==> src/rtl/mem_arbiter_if.sv <==
`default_nettype none
// ============================================================================
// mem_arbiter_if
// Request/response bundle between the I/D requesters, memory and mem_arbiter.
// Revision: 1.0
// ============================================================================
interface mem_arbiter_if;
  logic        icache_req_valid;
  logic [63:0] icache_req_addr;
  logic        icache_req_ack;
  logic [3:0]  icache_req_tag;

  logic        dcache_req_valid;
  logic [1:0]  dcache_req_command;
  logic [63:0] dcache_req_addr;
  logic [63:0] dcache_req_data;
  logic        dcache_req_ack;
  logic [3:0]  dcache_req_tag;

  logic [1:0]  proc2mem_command;
  logic [63:0] proc2mem_addr;
  logic [63:0] proc2mem_data;
  logic [3:0]  mem2proc_response;
  logic [63:0] mem2proc_data;
  logic [3:0]  mem2proc_tag;

  logic        icache_rd_valid;
  logic        dcache_rd_valid;
  logic [63:0] rd_data;
  logic [3:0]  rd_tag;
  logic [4:0]  outstanding_cnt;
  logic        tag_err;

  // slave is the arbiter; master is the environment (requesters and memory).
  modport slave (
    input  icache_req_valid, icache_req_addr,
    output icache_req_ack, icache_req_tag,
    input  dcache_req_valid, dcache_req_command, dcache_req_addr, dcache_req_data,
    output dcache_req_ack, dcache_req_tag,
    output proc2mem_command, proc2mem_addr, proc2mem_data,
    input  mem2proc_response, mem2proc_data, mem2proc_tag,
    output icache_rd_valid, dcache_rd_valid, rd_data, rd_tag,
    output outstanding_cnt, tag_err
  );

  modport master (
    output icache_req_valid, icache_req_addr,
    input  icache_req_ack, icache_req_tag,
    output dcache_req_valid, dcache_req_command, dcache_req_addr, dcache_req_data,
    input  dcache_req_ack, dcache_req_tag,
    input  proc2mem_command, proc2mem_addr, proc2mem_data,
    output mem2proc_response, mem2proc_data, mem2proc_tag,
    input  icache_rd_valid, dcache_rd_valid, rd_data, rd_tag,
    input  outstanding_cnt, tag_err
  );
endinterface
`default_nettype wire

==> src/rtl/mem_arbiter.sv <==
`default_nettype none
// ============================================================================
// mem_arbiter
// Two-requester memory arbiter with starvation guard and tag owner table.
// Revision: 1.0
// ============================================================================
module mem_arbiter #(
  parameter int STARVE_LIMIT = 4
) (
  input  logic          clock,
  input  logic          reset,
  mem_arbiter_if.slave  bus
);

  localparam logic [1:0] c_BUS_NONE  = 2'd0;
  localparam logic [1:0] c_BUS_LOAD  = 2'd1;
  localparam int         c_SW        = (STARVE_LIMIT < 1) ? 1 : $clog2(STARVE_LIMIT + 1);
  localparam logic [c_SW-1:0] c_LIMIT = c_SW'(STARVE_LIMIT);

  typedef enum logic [1:0] {
    IDLE   = 2'd0,
    HOLD_I = 2'd1,
    HOLD_D = 2'd2
  } state_e;

  state_e          state_q, state_d;
  logic [c_SW-1:0] starve_q, starve_d;
  logic [15:0]     valid_q, valid_d;
  logic [15:0]     owner_q, owner_d;     // 1 = D owns the tag
  logic            tag_err_q, tag_err_d;

  logic       grant_i, grant_d, both;
  logic       resp_nz, ack_i, ack_d, load_acc;
  logic       ret_hit, ret_miss, acc_clash;
  logic [4:0] cnt;

  // Grant: a held requester keeps the bus while valid, otherwise arbitrate.
  always_comb begin
    grant_i = 1'b0;
    grant_d = 1'b0;
    both    = bus.icache_req_valid && bus.dcache_req_valid;
    if (!reset) begin
      if (state_q == HOLD_I && bus.icache_req_valid) begin
        grant_i = 1'b1;
      end else if (state_q == HOLD_D && bus.dcache_req_valid) begin
        grant_d = 1'b1;
      end else if (both) begin
        if (starve_q == c_LIMIT) grant_i = 1'b1;
        else                     grant_d = 1'b1;
      end else begin
        grant_i = bus.icache_req_valid;
        grant_d = bus.dcache_req_valid;
      end
    end
  end

  assign resp_nz  = (bus.mem2proc_response != 4'd0);
  assign ack_i    = grant_i && resp_nz;
  assign ack_d    = grant_d && resp_nz;
  assign load_acc = ack_i || (ack_d && bus.dcache_req_command == c_BUS_LOAD);

  assign ret_hit   = !reset && (bus.mem2proc_tag != 4'd0) &&  valid_q[bus.mem2proc_tag];
  assign ret_miss  = !reset && (bus.mem2proc_tag != 4'd0) && !valid_q[bus.mem2proc_tag];
  assign acc_clash = load_acc && valid_q[bus.mem2proc_response] &&
                     !(ret_hit && bus.mem2proc_tag == bus.mem2proc_response);

  always_comb begin
    state_d   = IDLE;
    starve_d  = starve_q;
    valid_d   = valid_q;
    owner_d   = owner_q;
    tag_err_d = tag_err_q | ret_miss | acc_clash;

    if ((grant_i || grant_d) && !resp_nz) begin
      state_d = grant_i ? HOLD_I : HOLD_D;
    end

    if (grant_i) begin
      starve_d = '0;
    end else if (grant_d && bus.icache_req_valid && starve_q != c_LIMIT) begin
      starve_d = starve_q + c_SW'(1);
    end

    // Clear the returning entry before setting the accepted one so a same-tag
    // return/accept leaves the entry valid with the new owner.
    if (ret_hit) begin
      valid_d[bus.mem2proc_tag] = 1'b0;
    end
    if (load_acc) begin
      valid_d[bus.mem2proc_response] = 1'b1;
      owner_d[bus.mem2proc_response] = ack_d;
    end
  end

  always_ff @(posedge clock) begin
    if (reset) begin
      state_q   <= IDLE;
      starve_q  <= '0;
      valid_q   <= '0;
      owner_q   <= '0;
      tag_err_q <= 1'b0;
    end else begin
      state_q   <= state_d;
      starve_q  <= starve_d;
      valid_q   <= valid_d;
      owner_q   <= owner_d;
      tag_err_q <= tag_err_d;
    end
  end

  always_comb begin
    cnt = 5'd0;
    for (int k = 1; k < 16; k++) begin
      cnt = cnt + {4'd0, valid_q[k]};
    end
  end

  assign bus.proc2mem_command = grant_i ? c_BUS_LOAD :
                                grant_d ? bus.dcache_req_command : c_BUS_NONE;
  assign bus.proc2mem_addr    = grant_i ? bus.icache_req_addr :
                                grant_d ? bus.dcache_req_addr : 64'd0;
  assign bus.proc2mem_data    = grant_d ? bus.dcache_req_data : 64'd0;

  assign bus.icache_req_ack   = ack_i;
  assign bus.dcache_req_ack   = ack_d;
  assign bus.icache_req_tag   = ack_i ? bus.mem2proc_response : 4'd0;
  assign bus.dcache_req_tag   = ack_d ? bus.mem2proc_response : 4'd0;

  assign bus.icache_rd_valid  = ret_hit && !owner_q[bus.mem2proc_tag];
  assign bus.dcache_rd_valid  = ret_hit &&  owner_q[bus.mem2proc_tag];
  assign bus.rd_data          = bus.mem2proc_data;
  assign bus.rd_tag           = bus.mem2proc_tag;

  assign bus.outstanding_cnt  = reset ? 5'd0 : cnt;
  assign bus.tag_err          = tag_err_q && !reset;

endmodule
`default_nettype wire

==> src/flat_wrapper.sv <==
// flat-port wrapper written by rule: the top's interface ports become plain ports
module mem_arbiter_flat 
#(
  parameter int STARVE_LIMIT = 4
)
  (clock, reset, bus_icache_req_valid, bus_icache_req_addr, bus_icache_req_ack, bus_icache_req_tag, bus_dcache_req_valid, bus_dcache_req_command, bus_dcache_req_addr, bus_dcache_req_data, bus_dcache_req_ack, bus_dcache_req_tag, bus_proc2mem_command, bus_proc2mem_addr, bus_proc2mem_data, bus_mem2proc_response, bus_mem2proc_data, bus_mem2proc_tag, bus_icache_rd_valid, bus_dcache_rd_valid, bus_rd_data, bus_rd_tag, bus_outstanding_cnt, bus_tag_err);
  mem_arbiter_if bus_i ();
  input  logic clock;
  input  logic reset;
  input wire logic [$bits(bus_i.icache_req_valid)-1:0] bus_icache_req_valid;
  input wire logic [$bits(bus_i.icache_req_addr)-1:0] bus_icache_req_addr;
  output wire logic [$bits(bus_i.icache_req_ack)-1:0] bus_icache_req_ack;
  output wire logic [$bits(bus_i.icache_req_tag)-1:0] bus_icache_req_tag;
  input wire logic [$bits(bus_i.dcache_req_valid)-1:0] bus_dcache_req_valid;
  input wire logic [$bits(bus_i.dcache_req_command)-1:0] bus_dcache_req_command;
  input wire logic [$bits(bus_i.dcache_req_addr)-1:0] bus_dcache_req_addr;
  input wire logic [$bits(bus_i.dcache_req_data)-1:0] bus_dcache_req_data;
  output wire logic [$bits(bus_i.dcache_req_ack)-1:0] bus_dcache_req_ack;
  output wire logic [$bits(bus_i.dcache_req_tag)-1:0] bus_dcache_req_tag;
  output wire logic [$bits(bus_i.proc2mem_command)-1:0] bus_proc2mem_command;
  output wire logic [$bits(bus_i.proc2mem_addr)-1:0] bus_proc2mem_addr;
  output wire logic [$bits(bus_i.proc2mem_data)-1:0] bus_proc2mem_data;
  input wire logic [$bits(bus_i.mem2proc_response)-1:0] bus_mem2proc_response;
  input wire logic [$bits(bus_i.mem2proc_data)-1:0] bus_mem2proc_data;
  input wire logic [$bits(bus_i.mem2proc_tag)-1:0] bus_mem2proc_tag;
  output wire logic [$bits(bus_i.icache_rd_valid)-1:0] bus_icache_rd_valid;
  output wire logic [$bits(bus_i.dcache_rd_valid)-1:0] bus_dcache_rd_valid;
  output wire logic [$bits(bus_i.rd_data)-1:0] bus_rd_data;
  output wire logic [$bits(bus_i.rd_tag)-1:0] bus_rd_tag;
  output wire logic [$bits(bus_i.outstanding_cnt)-1:0] bus_outstanding_cnt;
  output wire logic [$bits(bus_i.tag_err)-1:0] bus_tag_err;
  assign bus_i.icache_req_valid = bus_icache_req_valid;
  assign bus_i.icache_req_addr = bus_icache_req_addr;
  assign bus_icache_req_ack = bus_i.icache_req_ack;
  assign bus_icache_req_tag = bus_i.icache_req_tag;
  assign bus_i.dcache_req_valid = bus_dcache_req_valid;
  assign bus_i.dcache_req_command = bus_dcache_req_command;
  assign bus_i.dcache_req_addr = bus_dcache_req_addr;
  assign bus_i.dcache_req_data = bus_dcache_req_data;
  assign bus_dcache_req_ack = bus_i.dcache_req_ack;
  assign bus_dcache_req_tag = bus_i.dcache_req_tag;
  assign bus_proc2mem_command = bus_i.proc2mem_command;
  assign bus_proc2mem_addr = bus_i.proc2mem_addr;
  assign bus_proc2mem_data = bus_i.proc2mem_data;
  assign bus_i.mem2proc_response = bus_mem2proc_response;
  assign bus_i.mem2proc_data = bus_mem2proc_data;
  assign bus_i.mem2proc_tag = bus_mem2proc_tag;
  assign bus_icache_rd_valid = bus_i.icache_rd_valid;
  assign bus_dcache_rd_valid = bus_i.dcache_rd_valid;
  assign bus_rd_data = bus_i.rd_data;
  assign bus_rd_tag = bus_i.rd_tag;
  assign bus_outstanding_cnt = bus_i.outstanding_cnt;
  assign bus_tag_err = bus_i.tag_err;
  mem_arbiter #(.STARVE_LIMIT(STARVE_LIMIT)) u_core (.clock(clock), .reset(reset), .bus(bus_i));
endmodule
==> config.mk <==
export PLATFORM = asap7
export DESIGN_NAME = mem_arbiter_flat
export DESIGN_NICKNAME = d
export VERILOG_FILES = /design/src/rtl/mem_arbiter_if.sv /design/src/rtl/mem_arbiter.sv /design/src/flat_wrapper.sv
export SDC_FILE = /design/constraint.sdc
export NUM_CORES = 1
export LEC_CHECK = 0
export ABC_CLOCK_PERIOD_IN_PS = 490
export BUFFER_PORTS_ARGS = -buffer_cell BUFx4_ASAP7_75t_R
export CAP_MARGIN = 20
export CORE_ASPECT_RATIO = 1.5
export CORE_MARGIN = 3
export CORE_UTILIZATION = 36
export CORNER = TC
export CTS_CLUSTER_DIAMETER = 20
export DETAILED_ROUTE_END_ITERATION = 16
export PLACE_DENSITY = 0.81
export SYNTH_ARGS = -nofsm -noshare
export SYNTH_HDL_FRONTEND = slang
export SYNTH_SLANG_ARGS = --single-unit
==> constraint.sdc <==
# times in ps, capacitances in fF
create_clock -name clock -period 490 [get_ports clock]
set_input_delay 49 -clock clock [delete_from_list [all_inputs] [get_ports clock]]
set_output_delay 49 -clock clock [all_outputs]
set_load 5 [all_outputs]
==> asap7_excerpts/config.mk <==
# Some lines of asap7/config.mk
# The design's config.mk overrides what is set with ?=.
export DONT_USE_CELLS          = *x1p*_ASAP7* *xp*_ASAP7*
export DONT_USE_CELLS          += SDF* ICG*
export IO_PLACER_H             ?= M4
export IO_PLACER_V             ?= M5
export MIN_ROUTING_LAYER       ?= M2
export MIN_CLK_ROUTING_LAYER   ?= M4
export MAX_ROUTING_LAYER       ?= M7
==> asap7_excerpts/tech.lef <==
# Some lines of asap7/lef/asap7_tech_1x_201209.lef
LAYER M2
  TYPE ROUTING ;
  DIRECTION HORIZONTAL ;
  WIDTH 0.018 ;
  PITCH 0.045 0.036 ;
END M2
LAYER M3
  TYPE ROUTING ;
  DIRECTION VERTICAL ;
  PITCH 0.036 ;
  WIDTH 0.018 ;
END M3
LAYER M4
  TYPE ROUTING ;
  DIRECTION HORIZONTAL ;
  PITCH 0.048 ;
  WIDTH 0.024 ;
END M4
LAYER M5
  TYPE ROUTING ;
  DIRECTION VERTICAL ;
  PITCH 0.048 ;
  WIDTH 0.024 ;
END M5
LAYER M6
  TYPE ROUTING ;
  DIRECTION HORIZONTAL ;
  PITCH 0.064 ;
  WIDTH 0.032 ;
END M6
LAYER M7
  TYPE ROUTING ;
  DIRECTION VERTICAL ;
  PITCH 0.064 ;
  WIDTH 0.032 ;
  TYPE ROUTING ;
  DIRECTION VERTICAL ;
END M7
# Some lines of asap7/lef/asap7sc7p5t_28_R_1x_220121a.lef
SITE asap7sc7p5t
  CLASS CORE ;
  SIZE 0.054 BY 0.270 ;
END asap7sc7p5t
==> asap7_excerpts/setRC.tcl <==
# Some lines of asap7/setRC.tcl
# Resistance in kohm and capacitance in fF, per um of wire. Final timing uses extracted values instead.
set_layer_rc -layer M2 -resistance 4.62311E-02 -capacitance 1.84542E-01
set_layer_rc -layer M3 -resistance 3.63251E-02 -capacitance 1.53955E-01
set_layer_rc -layer M4 -resistance 2.03083E-02 -capacitance 1.89434E-01
set_layer_rc -layer M5 -resistance 1.93005E-02 -capacitance 1.71593E-01
set_layer_rc -layer M6 -resistance 1.18619E-02 -capacitance 1.76146E-01
set_layer_rc -layer M7 -resistance 1.25311E-02 -capacitance 1.47030E-01
set_wire_rc -signal -resistance 3.23151E-02 -capacitance 1.73323E-01
set_wire_rc -clock -resistance 5.13971E-02 -capacitance 1.44549E-01
==> asap7_excerpts/cells.lib <==
/* An excerpt, not the whole library; the values are those that the flow read. It holds, for a
   selection of cell families, the type with the most instances after synthesis of the first run. It
   also covers part of the worst setup path after layout of the first run. Delay tables are given
   for some arcs of that path. Where several tables fit an arc's edges, the slowest sets its delay;
   tables that set no delay on this path are left out. Units and nominal conditions, the same in
   each file, are given once. Everything else is left out. */
/* asap7/lib/NLDM/asap7sc7p5t_AO_RVT_TT_nldm_211120.lib.gz */
library (asap7sc7p5t_AO_RVT_TT_nldm_211120) {
  delay_model : table_lookup;
  capacitive_load_unit (1,ff);
  leakage_power_unit : "1pW";
  time_unit : "1ps";
  voltage_unit : "1V";
  nom_temperature : 25;
  nom_voltage : 0.7;
  operating_conditions (PVT_0P7V_25C) {
    process : 1;
    temperature : 25;
    voltage : 0.7;
  }
  cell (AO22x1_ASAP7_75t_R) {
    area : 0.13122;
    leakage_power () {
      value : 109.675;
    }
    pin (Y) {
      direction : output;
      function : "(A1 * A2) + (B1 * B2)";
    }
    pin (A1) {
      direction : input;
      capacitance : 0.373286;
    }
    pin (A2) {
      direction : input;
      capacitance : 0.408576;
    }
    pin (B1) {
      direction : input;
      capacitance : 0.396932;
    }
    pin (B2) {
      direction : input;
      capacitance : 0.423442;
    }
  }
}
/* asap7/lib/NLDM/asap7sc7p5t_INVBUF_RVT_TT_nldm_220122.lib.gz */
library (asap7sc7p5t_INVBUF_RVT_TT_nldm_211120) {
  cell (BUFx2_ASAP7_75t_R) {
    area : 0.0729;
    leakage_power () {
      value : 136.426;
    }
    pin (Y) {
      direction : output;
      function : "A";
    }
    pin (A) {
      direction : input;
      capacitance : 0.534279;
    }
  }
  cell (INVx1_ASAP7_75t_R) {
    area : 0.04374;
    leakage_power () {
      value : 51.1588;
    }
    pin (Y) {
      direction : output;
      function : "!A";
    }
    pin (A) {
      direction : input;
      capacitance : 0.619928;
    }
  }
}
/* asap7/lib/NLDM/asap7sc7p5t_SEQ_RVT_TT_nldm_220123.lib */
library (asap7sc7p5t_SEQ_RVT_TT_nldm_220123) {
  lu_table_template (delay_template_7x7) {
    variable_1 : input_net_transition;
    variable_2 : total_output_net_capacitance;
  }
  cell (DFFHQNx1_ASAP7_75t_R) {
    area : 0.2916;
    leakage_power () {
      value : 229.737;
    }
    pin (QN) {
      direction : output;
      function : "IQN";
      timing () {
        related_pin : "CLK";
        timing_sense : non_unate;
        timing_type : rising_edge;
        cell_rise (delay_template_7x7) {
          index_1 ("5, 10, 20, 40, 80, 160, 320");
          index_2 ("0.72, 1.44, 2.88, 5.76, 11.52, 23.04, 46.08");
          values ( \
            "46.8856, 51.7585, 59.6949, 73.0025, 96.6372, 142.289, 233.065", \
            "48.6113, 53.4897, 61.4278, 74.7336, 98.3684, 144.016, 234.801", \
            "51.8696, 56.7494, 64.6866, 77.9935, 101.628, 147.28, 238.056", \
            "57.2704, 62.1524, 70.0953, 83.3979, 107.046, 152.682, 243.462", \
            "64.7174, 69.5804, 77.5282, 90.8352, 114.478, 160.117, 250.894", \
            "74.8327, 79.7006, 87.6505, 100.964, 124.6, 170.263, 261.046", \
            "88.0252, 92.9301, 100.866, 114.184, 137.832, 183.475, 274.383" \
          );
        }
      }
    }
    pin (CLK) {
      direction : input;
      capacitance : 0.474736;
    }
    pin (D) {
      direction : input;
      capacitance : 0.558822;
    }
    ff (IQN,IQNN) {
      clocked_on : "CLK";
      next_state : "!D";
    }
  }
}
/* asap7/lib/NLDM/asap7sc7p5t_SIMPLE_RVT_TT_nldm_211120.lib.gz */
library (asap7sc7p5t_SIMPLE_RVT_TT_nldm_211120) {
  lu_table_template (delay_template_7x7_x1) {
    variable_1 : input_net_transition;
    variable_2 : total_output_net_capacitance;
  }
  cell (AND2x2_ASAP7_75t_R) {
    area : 0.08748;
    leakage_power () {
      value : 149.786;
    }
    pin (Y) {
      direction : output;
      function : "(A * B)";
    }
    pin (A) {
      direction : input;
      capacitance : 0.483326;
    }
    pin (B) {
      direction : input;
      capacitance : 0.526322;
    }
  }
  cell (FAx1_ASAP7_75t_R) {
    area : 0.20412;
    pin (CON) {
      direction : output;
      function : "(!A * !B) + (!A * !CI) + (!B * !CI)";
      timing () {
        related_pin : "CI";
        timing_sense : negative_unate;
        timing_type : combinational;
        when : "(!A * B)";
        cell_rise (delay_template_7x7_x1) {
          index_1 ("5, 10, 20, 40, 80, 160, 320");
          index_2 ("0.72, 1.44, 2.88, 5.76, 11.52, 23.04, 46.08");
          values ( \
            "18.5292, 24.3588, 35.7799, 58.4032, 103.493, 193.529, 373.62", \
            "20.0723, 25.8776, 37.3081, 60.1437, 105.255, 195.299, 375.353", \
            "23.0903, 28.9828, 40.3977, 63.193, 108.287, 198.24, 378.392", \
            "29.4827, 35.5839, 47.0042, 69.6555, 114.823, 204.723, 384.704", \
            "38.4409, 46.6601, 60.2238, 83.0802, 127.573, 217.715, 398.184", \
            "50.8361, 61.5532, 79.7082, 108.747, 155.583, 244.996, 424.536", \
            "67.4513, 81.5754, 105.874, 144.815, 205.82, 300.854, 479.231" \
          );
        }
      }
    }
    pin (SN) {
      direction : output;
      function : "(A * B * !CI) + (A * !B * CI) + (!A * B * CI) + (!A * !B * !CI)";
    }
    pin (A) {
      direction : input;
      capacitance : 1.82696;
    }
    pin (B) {
      direction : input;
      capacitance : 1.99671;
    }
    pin (CI) {
      direction : input;
      capacitance : 1.49446;
    }
  }
}
After elaboration in Yosys (flattened, before gate mapping)
Index checks and enable logic that the tools add are counted.
- register bits after elaboration: 38
- logic and storage cells: 99
- add/subtract/negate cells: 15
- order comparisons: 4
- equality and inequality tests: 6
- mux-type cells: 32
- bitwise gates (word level): 6
- reduce and logical (&&, ||, !) cells: 31
- operators by type and width (cell ; number):
    $mux 64 ; 3
    $add 5x1->5 ; 13
    $mux 16 ; 2
    $logic_and 1x1->1 ; 20
    $and 16x16->16 ; 1
    $bwmux 16 ; 1
    $not 16->16 ; 1
    $or 16x16->16 ; 1
    $mux 1 ; 15
    $bmux 1 s4 ; 3
    $lt 4x5->1 const B ; 2
    $demux 1 s4 ; 2
    $ge 4x1->1 const B ; 2
    $mux 4 ; 2
    $reduce_bool 4->1 ; 2
    $mux 2 ; 3
    $logic_not 1->1 ; 5
    $mux 5 ; 1
    $eq 2x1->1 const B ; 2
    $eq 4x4->1 ; 1
    $reduce_or 2->1 ; 2
    $add 3x1->3 const B ; 1
    $eq 3x3->1 const B ; 1
    $ne 3x3->1 const B ; 1
    5 further kinds ; 7

Longest topological paths before layout
Gate-level depths: netlist of the first run.
- word-level depth: 15
- gate-level depth with buffers: 13
- mapped depth without buffers: 13

Worst setup path before layout of the first run
No wires, ideal clock.
- path type: register -> output
- from: register u_core.valid_q[1]
- to: output bus_outstanding_cnt[2]
- arrival time: 499.6 ps
- slack: -58.6 ps
- cell stages (with the launch flop): 14
- buffers on the path: 0
- cell sequence: DFFHQNx1 > XNOR2x2 > FAx1 > INVx1 > FAx1 > INVx1 > FAx1 > INVx1 > FAx1 > AND2x2 > FAx1 > XNOR2x2 > XNOR2x2 > AND2x2
- word-level cells in the longest chain between the ends: 15
- ends and longest elaborated chain (what ; RTL line ; source):
    start: declaration ; mem_arbiter.sv:28 ; logic [15:0] valid_q, valid_d;
    start signal: assignment ; mem_arbiter.sv:105 ; valid_q <= valid_d;
    $add 1x1->2 ; mem_arbiter.sv:114 ; cnt = cnt + {4'd0, valid_q[k]};
    $add 5x1->5 (13 in a row) ; mem_arbiter.sv:114 ;
    $mux 5 ; mem_arbiter.sv:134 ; assign bus.outstanding_cnt = reset ? 5'd0 : cnt;
    end: declaration ; flat_wrapper.sv:30 ; output wire logic [$bits(bus_i.outstanding_cnt)-1:0] bus_outstanding_cnt;
Every way passes these cells.

Worst setup path in the final report of the first run
- from: register u_core.valid_q[2]
- to: output bus_outstanding_cnt[2]
The elaborated chain is that of the path after synthesis.

Use of the excerpt's cells after synthesis of the first run
- instances and area (cell ; number ; area (µm²)):
    BUFx2 ; 106 ; 7.727
    AND2x2 ; 91 ; 7.961
    AO22x1 ; 64 ; 8.398
    INVx1 ; 45 ; 1.968
    DFFHQNx1 ; 36 ; 10.498
    FAx1 ; 9 ; 1.837
    types not in the excerpt (30) ; 221 ; 24.669
    total ; 572 ; 63.058

Cell delays on the worst setup path of the routed design of the first run
Extracted parasitics: loads include the wires, and delays are computed at the effective capacitance, not at the whole load.
- path type: register -> output
- clock arrival at the launching flip-flop: 55.0 ps
- arcs (cell ; arc ; transitions ; input wire delay (ps) ; input slew (ps) ; fanout ; load capacitance (fF) ; arc delay (ps)):
    DFFHQNx1 ; CLK->QN ; rise->rise ; 0.0 ; 20.0 ; 2 ; 1.84 ; 58.9
    XNOR2x2 ; A->Y ; rise->fall ; 0.2 ; 28.6 ; 1 ; 1.60 ; 40.9
    FAx1 ; CI->CON ; fall->rise ; 0.1 ; 12.6 ; 1 ; 1.12 ; 24.1
    FAx1 ; CON->SN ; rise->fall ; 0.0 ; 42.2 ; 1 ; 0.80 ; 19.1
    INVx1 ; A->Y ; fall->rise ; 0.1 ; 29.5 ; 1 ; 1.57 ; 18.4
    FAx1 ; CI->SN ; rise->fall ; 0.1 ; 21.5 ; 1 ; 0.66 ; 40.2
    INVx1 ; A->Y ; fall->rise ; 0.0 ; 27.3 ; 1 ; 1.55 ; 17.7
    FAx1 ; CI->SN ; rise->rise ; 0.1 ; 20.7 ; 1 ; 0.71 ; 38.6
    INVx1 ; A->Y ; rise->fall ; 0.1 ; 38.9 ; 1 ; 1.89 ; 19.6
    FAx1 ; A->CON ; fall->rise ; 0.1 ; 22.4 ; 2 ; 2.73 ; 40.4
    FAx1 ; CON->SN ; rise->fall ; 0.0 ; 69.3 ; 2 ; 1.18 ; 26.3
    AND2x2 ; A->Y ; fall->fall ; 0.1 ; 40.3 ; 2 ; 2.93 ; 35.3
    FAx1 ; A->CON ; fall->rise ; 0.2 ; 15.6 ; 1 ; 0.97 ; 24.7
    XNOR2x2 ; B->Y ; rise->fall ; 0.1 ; 54.9 ; 1 ; 0.95 ; 43.0
    XNOR2x2 ; B->Y ; fall->rise ; 0.1 ; 10.4 ; 1 ; 1.04 ; 28.9
    AND2x4 ; B->Y ; rise->rise ; 0.1 ; 11.0 ; 1 ; 1.22 ; 18.4
    BUFx6f ; A->Y ; rise->rise ; 0.0 ; 9.2 ; 1 ; 5.74 ; 18.1
- arrival time: 570.0 ps
- required time: 441.0 ps
- slack: -129.0 ps

==> results_dict.tcl, run 1 <==
set metrics [dict create \
    syn_inst 572 \
    drt-vias-per-instance 7.008 \
    crit_path_end_kind "primary output" \
    ant_nets 0 \
    fin_ws_ps -129.0 \
    skew_ps 3.507 \
    slew_headroom 0.6719 \
    m2Wirelength_um 941 \
    slew_viol_final 0 \
    cap_violations 0 \
    final_util 0.5627 \
    yosysMostFrequentCell "BUFx2" \
    numCtsBuffers 5 \
    crit_family "adder cells" \
    num_vias 6679 \
    synth_top_area_share 0.1665 \
    clk_root_buffer_cell "BUFx4" \
    totalPowerFinal_w 0.0003170 \
    core_area_sq_um 171.2 \
    yosysTopAreaCell "DFFHQNx1" \
    rsz0062_at_grt "yes" \
    clkTransAtPathRegs_ps 20 \
    powerDensity_mw_per_mm2 3291 \
    dieArea_sq_um 373.2 \
    clk_latency_ps 56 \
    cts_buffer_depth 2 \
    htree_levels 2 \
    total_leakage_power_nw 103.0 \
    dr_wl_m4_um 970 \
    setup_violations 4 \
    synthArstFlopShare 0 \
    post_drt_wl_per_cell_um 3.922 \
    io_pins 486 \
    synth-xor-area-share 0.03052 \
    place_area_sq_um 95.56 \
    required_ps 441 \
    grt_pass1_wl_mm 4.902 \
    route.detailed.drc 0 \
    portBuffers 356 \
    die_w_um 16.81 \
    violations "setup timing" \
    grt_pass1_vias 5981 \
    crit_top_cell "FAx1" \
    critPathMaxFanout 2 \
    regArea_sq_um 10.50 \
    start_util 0.3684 \
    fin_crit_ps 619.0 \
    grt-ovfl-total 0 \
    finalNonFillerCells 953 \
    yosysWarnings 1 \
    cp-start-kind "flip-flop" \
    seq_area_frac_synth 0.1665 \
    die_y_um 22.21 \
    status "finished, violations left" \
    crit_type "flip-flop to primary output" \
    m3RoutedLength_mm 1.323 \
    drive_gt1_frac 0.6527 \
    synth.top_cells.by_area "DFFHQNx1 17%, AO22x1 13%, AND2x2 13%" \
    fin_nets 1116 \
    diodes 0 \
    wl_mm 3.738 \
    grt_max_degree 86 \
    synth_compound_area_frac 0.2892 \
    synthAdderAreaFrac 0.03538 \
    hold_class "primary input to flip-flop" \
    peakVddDrop_mv 1.252 \
    synth_comb_area_leader "simple AND/OR/NAND/NOR gates" \
    hold_buffers 0 \
    cts_tree "built" \
    crit_chain "XNOR2x2 > FAx1 > INVx1 > FAx1 > INVx1 > FAx1 > INVx1 > FAx1 > AND2x2 > FAx1 > XNOR2x2 > XNOR2x2 > AND2x4 > BUFx6f" \
    gp_congestion 0.5878 \
    synth_fp_nets 851 \
    hpwl_mm 3.322 \
    top_layer "M6" \
    finalHoldViolations 0 \
    slowest_delay_ps 67 \
    fillCellCount 906 \
    syn-cell-area_sq_um 63.06 \
    synth_ff_type "DFFHQNx1" \
    synth-seq-cells 36 \
    place_inst 947 \
    area_growth_pct 52.76 \
    firstDrtPassIters 4 \
    synth.avg_cell_area_sq_um 0.1102 \
    cp_num_buf_inv 4 \
    worst_pin_slew_ps 105.0 \
    fin_crit_sh 1.263 \
    ys_types 36 \
    hold_slack_ps 37.56 \
    slowest_stage "FAx1" \
    synth-simple-area-share 0.2960 \
    first_iter_violations 259 \
    multi_input_area_sq_um 41.13 \
    grt_use_total 0.1142 \
    crit_arrival_ps 570 \
    synthTopCellsByCount "106 x BUFx2, 91 x AND2x2, 64 x AO22x1" \
    rows 59 \
    finalInstanceArea_sq_um 96.33 \
    fmaxAchievable_mhz 1615 \
    clkSinkCount 36 \
]
==> layout make-up <==
type | count | area share
flip-flops and latches | 36 | 0.1090
multi-input cells | 369 | 0.4270
well taps | 118 | 0.03572
inverters | 48 | 0.02240
tie cells | 1 | 0.0004541
repair buffers | 376 | 0.4002
clock buffers | 5 | 0.005297
==> metal layers <==
layer,track usage,vias to the layer above
M2,0.1730,3333
M3,0.1775,646
M6,0.004361,0
M7,0,-
M4,0.1397,270
M1,-,2412
M5,0.08723,18
==> metrics by stage <==
step	worst slack, ps	setup TNS [ps]
after floorplan	-48.23	-95.77
after global placement	-74.19	-162.1
after detailed placement	-77.31	-176.2
after CTS	-131.6	-411.8
after global routing	-151.7	-490.3
final	-129.0	-402.5
==> state kept, by name, summed over array words and instances, names as in the netlist <==
register          cells
u_core.owner_q       15
u_core.valid_q       15
u_core.starve_q       3
u_core.state_q        2
u_core.tag_err_q      1
==> cells by family after synthesis <==
logic type	count (synthesis)
AND/OR/NAND/NOR	202
buffers and inverters	166
adder cells (fa/ha/maj)	12
XOR/XNOR	12
AO/OA/AOI/OAI	143
other	1
flip-flops	36
==> final timing paths <==
kind                                                       from                         endpoint  slack, ps  depth (start not counted)
worst max-delay path               u_core.valid_q[2]$_SDFF_PP0_           bus_outstanding_cnt[2]       -129                         14
worst min-delay path                       bus_icache_req_valid  u_core.starve_q[0]$_SDFFE_PP0P_         38                          3
worst max register to register     u_core.valid_q[7]$_SDFF_PP0_     u_core.valid_q[4]$_SDFF_PP0_        151                          8
worst min register to register  u_core.owner_q[14]$_SDFFE_PP0P_  u_core.owner_q[14]$_SDFFE_PP0P_         75                          2
==> power by group <==
group	internal (W)	total [W]	switching (W)
Clock	0.0000186	0.0000461	0.0000275
Sequential	0.0000887	0.0000901	0.00000143
Combinational	0.0000943	0.000181	0.0000864
==> cells in the final DEF (no fill, tap or decap), types with 10 or more instances in the layout <==
| cell type | n |
|---|---|
| AND2x2 | 90 |
| OR2x2 | 13 |
| OA211x2 | 26 |
| NAND3x1 | 11 |
| NOR2x1 | 12 |
| BUFx3 | 16 |
| AOI211x1 | 10 |
| NAND2x1 | 35 |
| BUFx4 | 357 |
| INVx1 | 45 |
| XNOR2x2 | 12 |
| AO32x1 | 14 |
| AO22x1 | 64 |
| DFFHQNx1 | 36 |
| AND3x1 | 24 |
==> worst min-delay path: stages <==
cell and delay, ps:
BUFx4 24, AOI21x1 11, OA21x2 23
==> timing repair <==
action / 4_1_cts / 5_1_grt
setup buffers: 1 / 0
pin swaps: 1 / 0
hold endpoints to repair: 0 / 0
cloned: 0 / 0
gates resized for setup: 8 / 0
endpoints found under the setup margin: 4 / 4
Power figures use the tool's default switching activity.
==> run 2: changes to the inputs <==
--- a/config.mk
+++ b/config.mk
@@ -14,6 +14,7 @@
 export CORNER = TC
 export CTS_CLUSTER_DIAMETER = 20
 export DETAILED_ROUTE_END_ITERATION = 16
+export GPL_TIMING_DRIVEN = 0
 export PLACE_DENSITY = 0.81
 export SYNTH_ARGS = -nofsm -noshare
 export SYNTH_HDL_FRONTEND = slang
==> run 2 against run 1 <==
- the flow still finishes with violations (setup timing)
- combinational power increased by 25%
- setup slack got worse by 8.6 ps
- utilization increased by 8.4 points
- maximum frequency decreased by 1.4%
- total power increased by 22%
- die area unchanged
- design area increased by 15%
- clock power increased by 52%
- non-clock buffer count increased by 163
- critical path type unchanged
==> results_dict.tcl, run 2 (same netlist as run 1, synthesis figures left out) <==
set metrics [dict create \
    critPathMaxFanout 2 \
    p_clk_frac 0.182 \
    hold_slack_ps 20.87 \
    final_common_cell "BUFx4" \
    holdPathStages 3 \
    pre_cts_ws_ps -93.18 \
    violations "setup timing" \
    grt_pass1_wl_mm 5.700 \
    die_y_um 22.21 \
    rr_worst_depth 10 \
    htree_levels 2 \
    powerDensity_mw_per_mm2 3488 \
    place_area_sq_um 108.9 \
    drive_gt1_frac 0.7093 \
    post_drt_wl_per_cell_um 3.936 \
    clk_latency_ps 58 \
    route.detailed.drc 0 \
    ant_nets 0 \
    required_ps 441 \
    reg_top3 "u_core.owner_q: 15 flops, u_core.valid_q: 15 flops, u_core.starve_q: 3 flops" \
    hold_class "primary input to flip-flop" \
    dieArea_sq_um 373.2 \
    crit_type "flip-flop to primary output" \
    first_iter_violations 156 \
    die_w_um 16.81 \
    clk_root_buffer_cell "BUFx4" \
    worstSetupStartpoint "u_core.valid_q[2]$_SDFF_PP0_" \
    grt_pass1_vias 6872 \
    cts_buffer_depth 2 \
    fin_nets 1279 \
    grt-ovfl-total 0 \
    r2r_slack_ps 171 \
    gp_congestion 0.6059 \
    r2r-start "u_core.valid_q[2]$_SDFF_PP0_" \
    layout_common_cells "416 x BUFx4, 106 x BUFx2, 89 x AND2x2" \
    crit_arrival_ps 579 \
    cp-start-kind "flip-flop" \
    start_util 0.3684 \
    grt_max_degree 12 \
    endpoint "bus_outstanding_cnt[3]" \
    worst_pin_slew_ps 85.65 \
    rows 59 \
    cap_violations 0 \
    worstReg2RegEnd "u_core.valid_q[4]$_SDFF_PP0_" \
    num_vias 7579 \
    diodes 0 \
    io_pins 486 \
    slew_viol_final 0 \
    rsz0062_at_grt "yes" \
    status "finished, violations left" \
    finalInstanceArea_sq_um 110.7 \
    netSwitchingFraction 0.3662 \
    wl_mm 4.404 \
    cts_tree "built" \
    clkSinkCount 36 \
    p_sw_w 0.0001414 \
    skew_ps 3.678 \
    power.internal_w 0.0002446 \
    tns_ps -423.1 \
    p_seq_frac 0.234 \
    combinationalPowerShare 0.584 \
    grt_use_total 0.1344 \
    fin_crit_ps 627.6 \
    numCtsBuffers 5 \
    fin_ws_ps -137.6 \
    fin_crit_sh 1.281 \
    total_leakage_power_nw 118.5 \
    peakVddDrop_mv 1.348 \
    area_growth_pct 75.56 \
    fmaxAchievable_mhz 1593 \
    portBuffers 415 \
    firstDrtPassIters 4 \
    crit_path_end_kind "primary output" \
    hpwl_mm 4.016 \
    setup_violations 4 \
    clkTransAtPathRegs_ps 24 \
    slew_headroom 0.7323 \
    core_area_sq_um 171.2 \
    finalHoldViolations 0 \
    drt-vias-per-instance 6.773 \
]
==> run 2: timing repair <==
item                       4_1_cts  5_1_grt
hold buffers                     0        0
cloned                           0        0
pin swaps                        5        2
gates resized for setup          9        0
setup endpoints to repair        4        4
setup buffers                    4        3
==> run 2: cell type report <==
class,count,area (sq um)
Fill cell,975,60.48
Timing Repair Buffer,421,43.05
Multi-Input combinational cell,369,41.17
Sequential cell,36,10.50
Buffer,118,9.302
Tap cell,118,3.441
Inverter,48,2.158
Clock buffer,8,1.035
Tie cell,1,0.04374
==> run 2: power by group through the flow <==
stage / Combinational, W / Clock (W) / Sequential [W]
global route: 0.000233 / 0.0000728 / 0.0000904
floorplan: 0.000118 / 0 / 0.0000938
finish: 0.000226 / 0.0000701 / 0.0000903
CTS: 0.000227 / 0.0000700 / 0.0000903
detailed placement: 0.000224 / 0 / 0.0000941
global placement: 0.000224 / 0 / 0.0000940
==> run 2: per-layer routing <==
metal  track usage  part of all wire  vias up  routed length, um
M1               -                 -     2741                  -
M2          0.2105              0.26     3759               1135
M3          0.2225              0.37      849               1637
M4          0.1628              0.26      224               1167
M5         0.08096              0.10        6                459
M6               0           0.00091        0                  4
M7               0                 0        -                  0
==> run 2: worst min-delay path by stage <==
stage | startpoint | end | slack (ps)
after global routing | reset | u_core.valid_q[11]$_SDFF_PP0_ | 19
after CTS | reset | u_core.valid_q[11]$_SDFF_PP0_ | 21
final | reset | u_core.valid_q[12]$_SDFF_PP0_ | 21
after floorplan | u_core.owner_q[4]$_SDFFE_PP0P_ | u_core.owner_q[4]$_SDFFE_PP0P_ | 72
after global placement | u_core.tag_err_q$_SDFF_PP0_ | u_core.tag_err_q$_SDFF_PP0_ | 74
after detailed placement | u_core.owner_q[5]$_SDFFE_PP0P_ | u_core.owner_q[5]$_SDFFE_PP0P_ | 74
==> run 2: stage by stage <==
| stage | total power (W) | util | instances |
|---|---|---|---|
| after floorplan | 0.0002121 | - | 572 |
| after global placement | 0.0003177 | 0.6362 | 1105 |
| after detailed placement | 0.0003183 | 0.6362 | 1105 |
| after CTS | 0.0003873 | 0.6457 | 1117 |
| after global routing | 0.0003960 | 0.6467 | 1119 |
| final | 0.0003861 | 0.6467 | 1119 |
==> run 2: critical path, stage by stage (launching register included) <==
cell and delay [ps]:
DFFHQNx1 60, XNOR2x2 41, FAx1 43, INVx1 20
FAx1 41, INVx1 19, FAx1 39, INVx1 19
FAx1 68, AND2x2 34, BUFx3 19, MAJx2 29
OR3x1 29, OA211x2 39, BUFx6f 21
==> run 3: changes to the inputs <==
--- a/config.mk
+++ b/config.mk
@@ -15,7 +15,7 @@
 export CTS_CLUSTER_DIAMETER = 20
 export DETAILED_ROUTE_END_ITERATION = 16
 export GPL_TIMING_DRIVEN = 0
-export PLACE_DENSITY = 0.81
+export PLACE_DENSITY_LB_ADDON = 0.2
 export SYNTH_ARGS = -nofsm -noshare
 export SYNTH_HDL_FRONTEND = slang
 export SYNTH_SLANG_ARGS = --single-unit
==> run 3 against run 2 <==
- the flow still finishes with violations (setup timing)
- critical path depth did not move
- utilization barely moved
- non-clock buffer count did not move
- maximum frequency barely moved
- via count fell by 1.8%
- worst hold slack improved by 0.85 ps
- clock power barely moved
- cell count did not move
- sequential cell count did not move
- clock-buffer cell count fell by 1
- die area did not move
- total power rose by 0.18%
- critical endpoint unchanged
==> results_dict.tcl, run 3 (same netlist as run 1, synthesis figures left out) <==
set metrics [dict create \
    status "finished, violations left" \
    violations "setup timing" \
    clkSinkCount 36 \
    ant_nets 0 \
    firstDrtPassIters 4 \
    slew_viol_final 0 \
    slew_headroom 0.7249 \
    grt_use_total 0.1325 \
    hold_buffers 0 \
    wl_mm 4.349 \
    grt_max_degree 13 \
    first_iter_violations 139 \
    grt-ovfl-total 0 \
    drive_gt1_frac 0.7093 \
    clk_root_buffer_cell "BUFx4" \
    rsz0062_at_grt "yes" \
    die_y_um 22.21 \
    worst_pin_slew_ps 88.03 \
    start_util 0.3684 \
    hp-start "reset" \
    grt_pass1_vias 6831 \
    clk_latency_ps 58 \
    fin_crit_sh 1.282 \
    post_drt_wl_per_cell_um 3.887 \
    route.detailed.drc 0 \
    final_common_cell "BUFx4" \
    pre_cts_ws_ps -93.49 \
    layout_common_cells "416 x BUFx4, 106 x BUFx2, 90 x AND2x2" \
    fin_nets 1279 \
    worstSetupStartpoint "u_core.valid_q[2]$_SDFF_PP0_" \
    fin_crit_ps 628.1 \
    fmaxAchievable_mhz 1592 \
    finalHoldViolations 0 \
    crit_path_end_kind "primary output" \
    drt-vias-per-instance 6.653 \
    die_w_um 16.81 \
    diodes 0 \
    finalInstanceArea_sq_um 110.6 \
    powerDensity_mw_per_mm2 3496 \
    hold_class "primary input to flip-flop" \
    dieArea_sq_um 373.2 \
    hpwl_mm 3.954 \
    reg_top3 "u_core.owner_q: 15 flops, u_core.valid_q: 15 flops, u_core.starve_q: 3 flops" \
    core_area_sq_um 171.2 \
    setup_violations 4 \
    clkTransAtPathRegs_ps 25 \
    numCtsBuffers 5 \
    grt_pass1_wl_mm 5.612 \
    place_area_sq_um 108.9 \
    cts_tree "built" \
    peakVddDrop_mv 1.473 \
    r2r-start "u_core.valid_q[2]$_SDFF_PP0_" \
    total_leakage_power_nw 118.3 \
    gp_congestion 0.5879 \
    cap_violations 0 \
    portBuffers 415 \
    fin_ws_ps -138.1 \
    num_vias 7445 \
    crit_type "flip-flop to primary output" \
    cts_buffer_depth 2 \
    rows 59 \
    fillCellCount 997 \
    io_pins 486 \
    crit_arrival_ps 579 \
    area_growth_pct 75.44 \
    skew_ps 3.547 \
    htree_levels 2 \
    critPathMaxFanout 2 \
    required_ps 441 \
    cp-start-kind "flip-flop" \
]
[run 3: power by group]
| group | total, W | leakage, nW | internal, W | switching [W] |
|---|---|---|---|---|
| Combinational | 0.000226 | 109 | 0.000117 | 0.000109 |
| Clock | 0.0000700 | 1.34 | 0.0000368 | 0.0000332 |
| Sequential | 0.0000903 | 7.90 | 0.0000886 | 0.00000177 |
[run 3: layer usage]
metal	vias to the layer above	track usage	wire [um]
M6	0	0	3
M4	220	0.1660	1138
M1	2741	-	-
M7	-	0	0
M2	3679	0.2075	1147
M5	2	0.06106	367
M3	803	0.2293	1692
[run 3: area by class of cell]
cell class / count / area (sq um) / share of cell area
clock buffer: 7 / 0.9185 / 0.008303
tap: 118 / 3.441 / 0.03110
tie: 1 / 0.04374 / 0.0003954
buffer: 118 / 9.302 / 0.08408
sequential: 36 / 10.50 / 0.09489
inverter: 48 / 2.158 / 0.01950
multi-input combinational: 369 / 41.12 / 0.3716
timing repair buffer: 421 / 43.05 / 0.3892
clock inverter: 1 / 0.1021 / 0.0009225
[run 3: repair_timing]
item                                    in CTS  in global routing
endpoints found under the setup margin       4                  4
setup buffers                                4                  2
resized for setup                            8                  0
pin swaps                                    3                  1
[run 3: critical path: stages (launching register included)]
cell and delay, ps:
DFFHQNx1 59, XNOR2x2 41, FAx1 41, INVx1 19, FAx1 41, INVx1 19
FAx1 39, INVx1 20, FAx1 70, AND2x2 36, BUFx3 20, MAJx2 28
OR3x1 29, OA211x2 37, BUFx6f 21
[run 3: worst paths after layout]
kind	cells after the start	slack [ps]	endpoint
worst min-delay path	3	22	u_core.valid_q[12]$_SDFF_PP0_
worst max-delay path	14	-138	bus_outstanding_cnt[3]
worst min register to register	2	75	u_core.owner_q[5]$_SDFFE_PP0P_
worst max register to register	10	175	u_core.valid_q[5]$_SDFF_PP0_
[run 3: through the flow]
stage | hold WS, ps | TNS [ps] | instances | util | power, W
6_report | 21.72 | -453.0 | 1119 | 0.6463 | 0.0003868
5_1_grt | 20.58 | -558.8 | 1119 | 0.6463 | 0.0003965
4_1_cts | 20.22 | -422.4 | 1117 | 0.6453 | 0.0003870
3_5_place_dp | 74.68 | -215.9 | 1105 | 0.6362 | 0.0003183
3_3_place_gp | 74.56 | -214.5 | 1105 | 0.6362 | 0.0003178
2_1_floorplan | 71.95 | -95.77 | 572 | - | 0.0002121
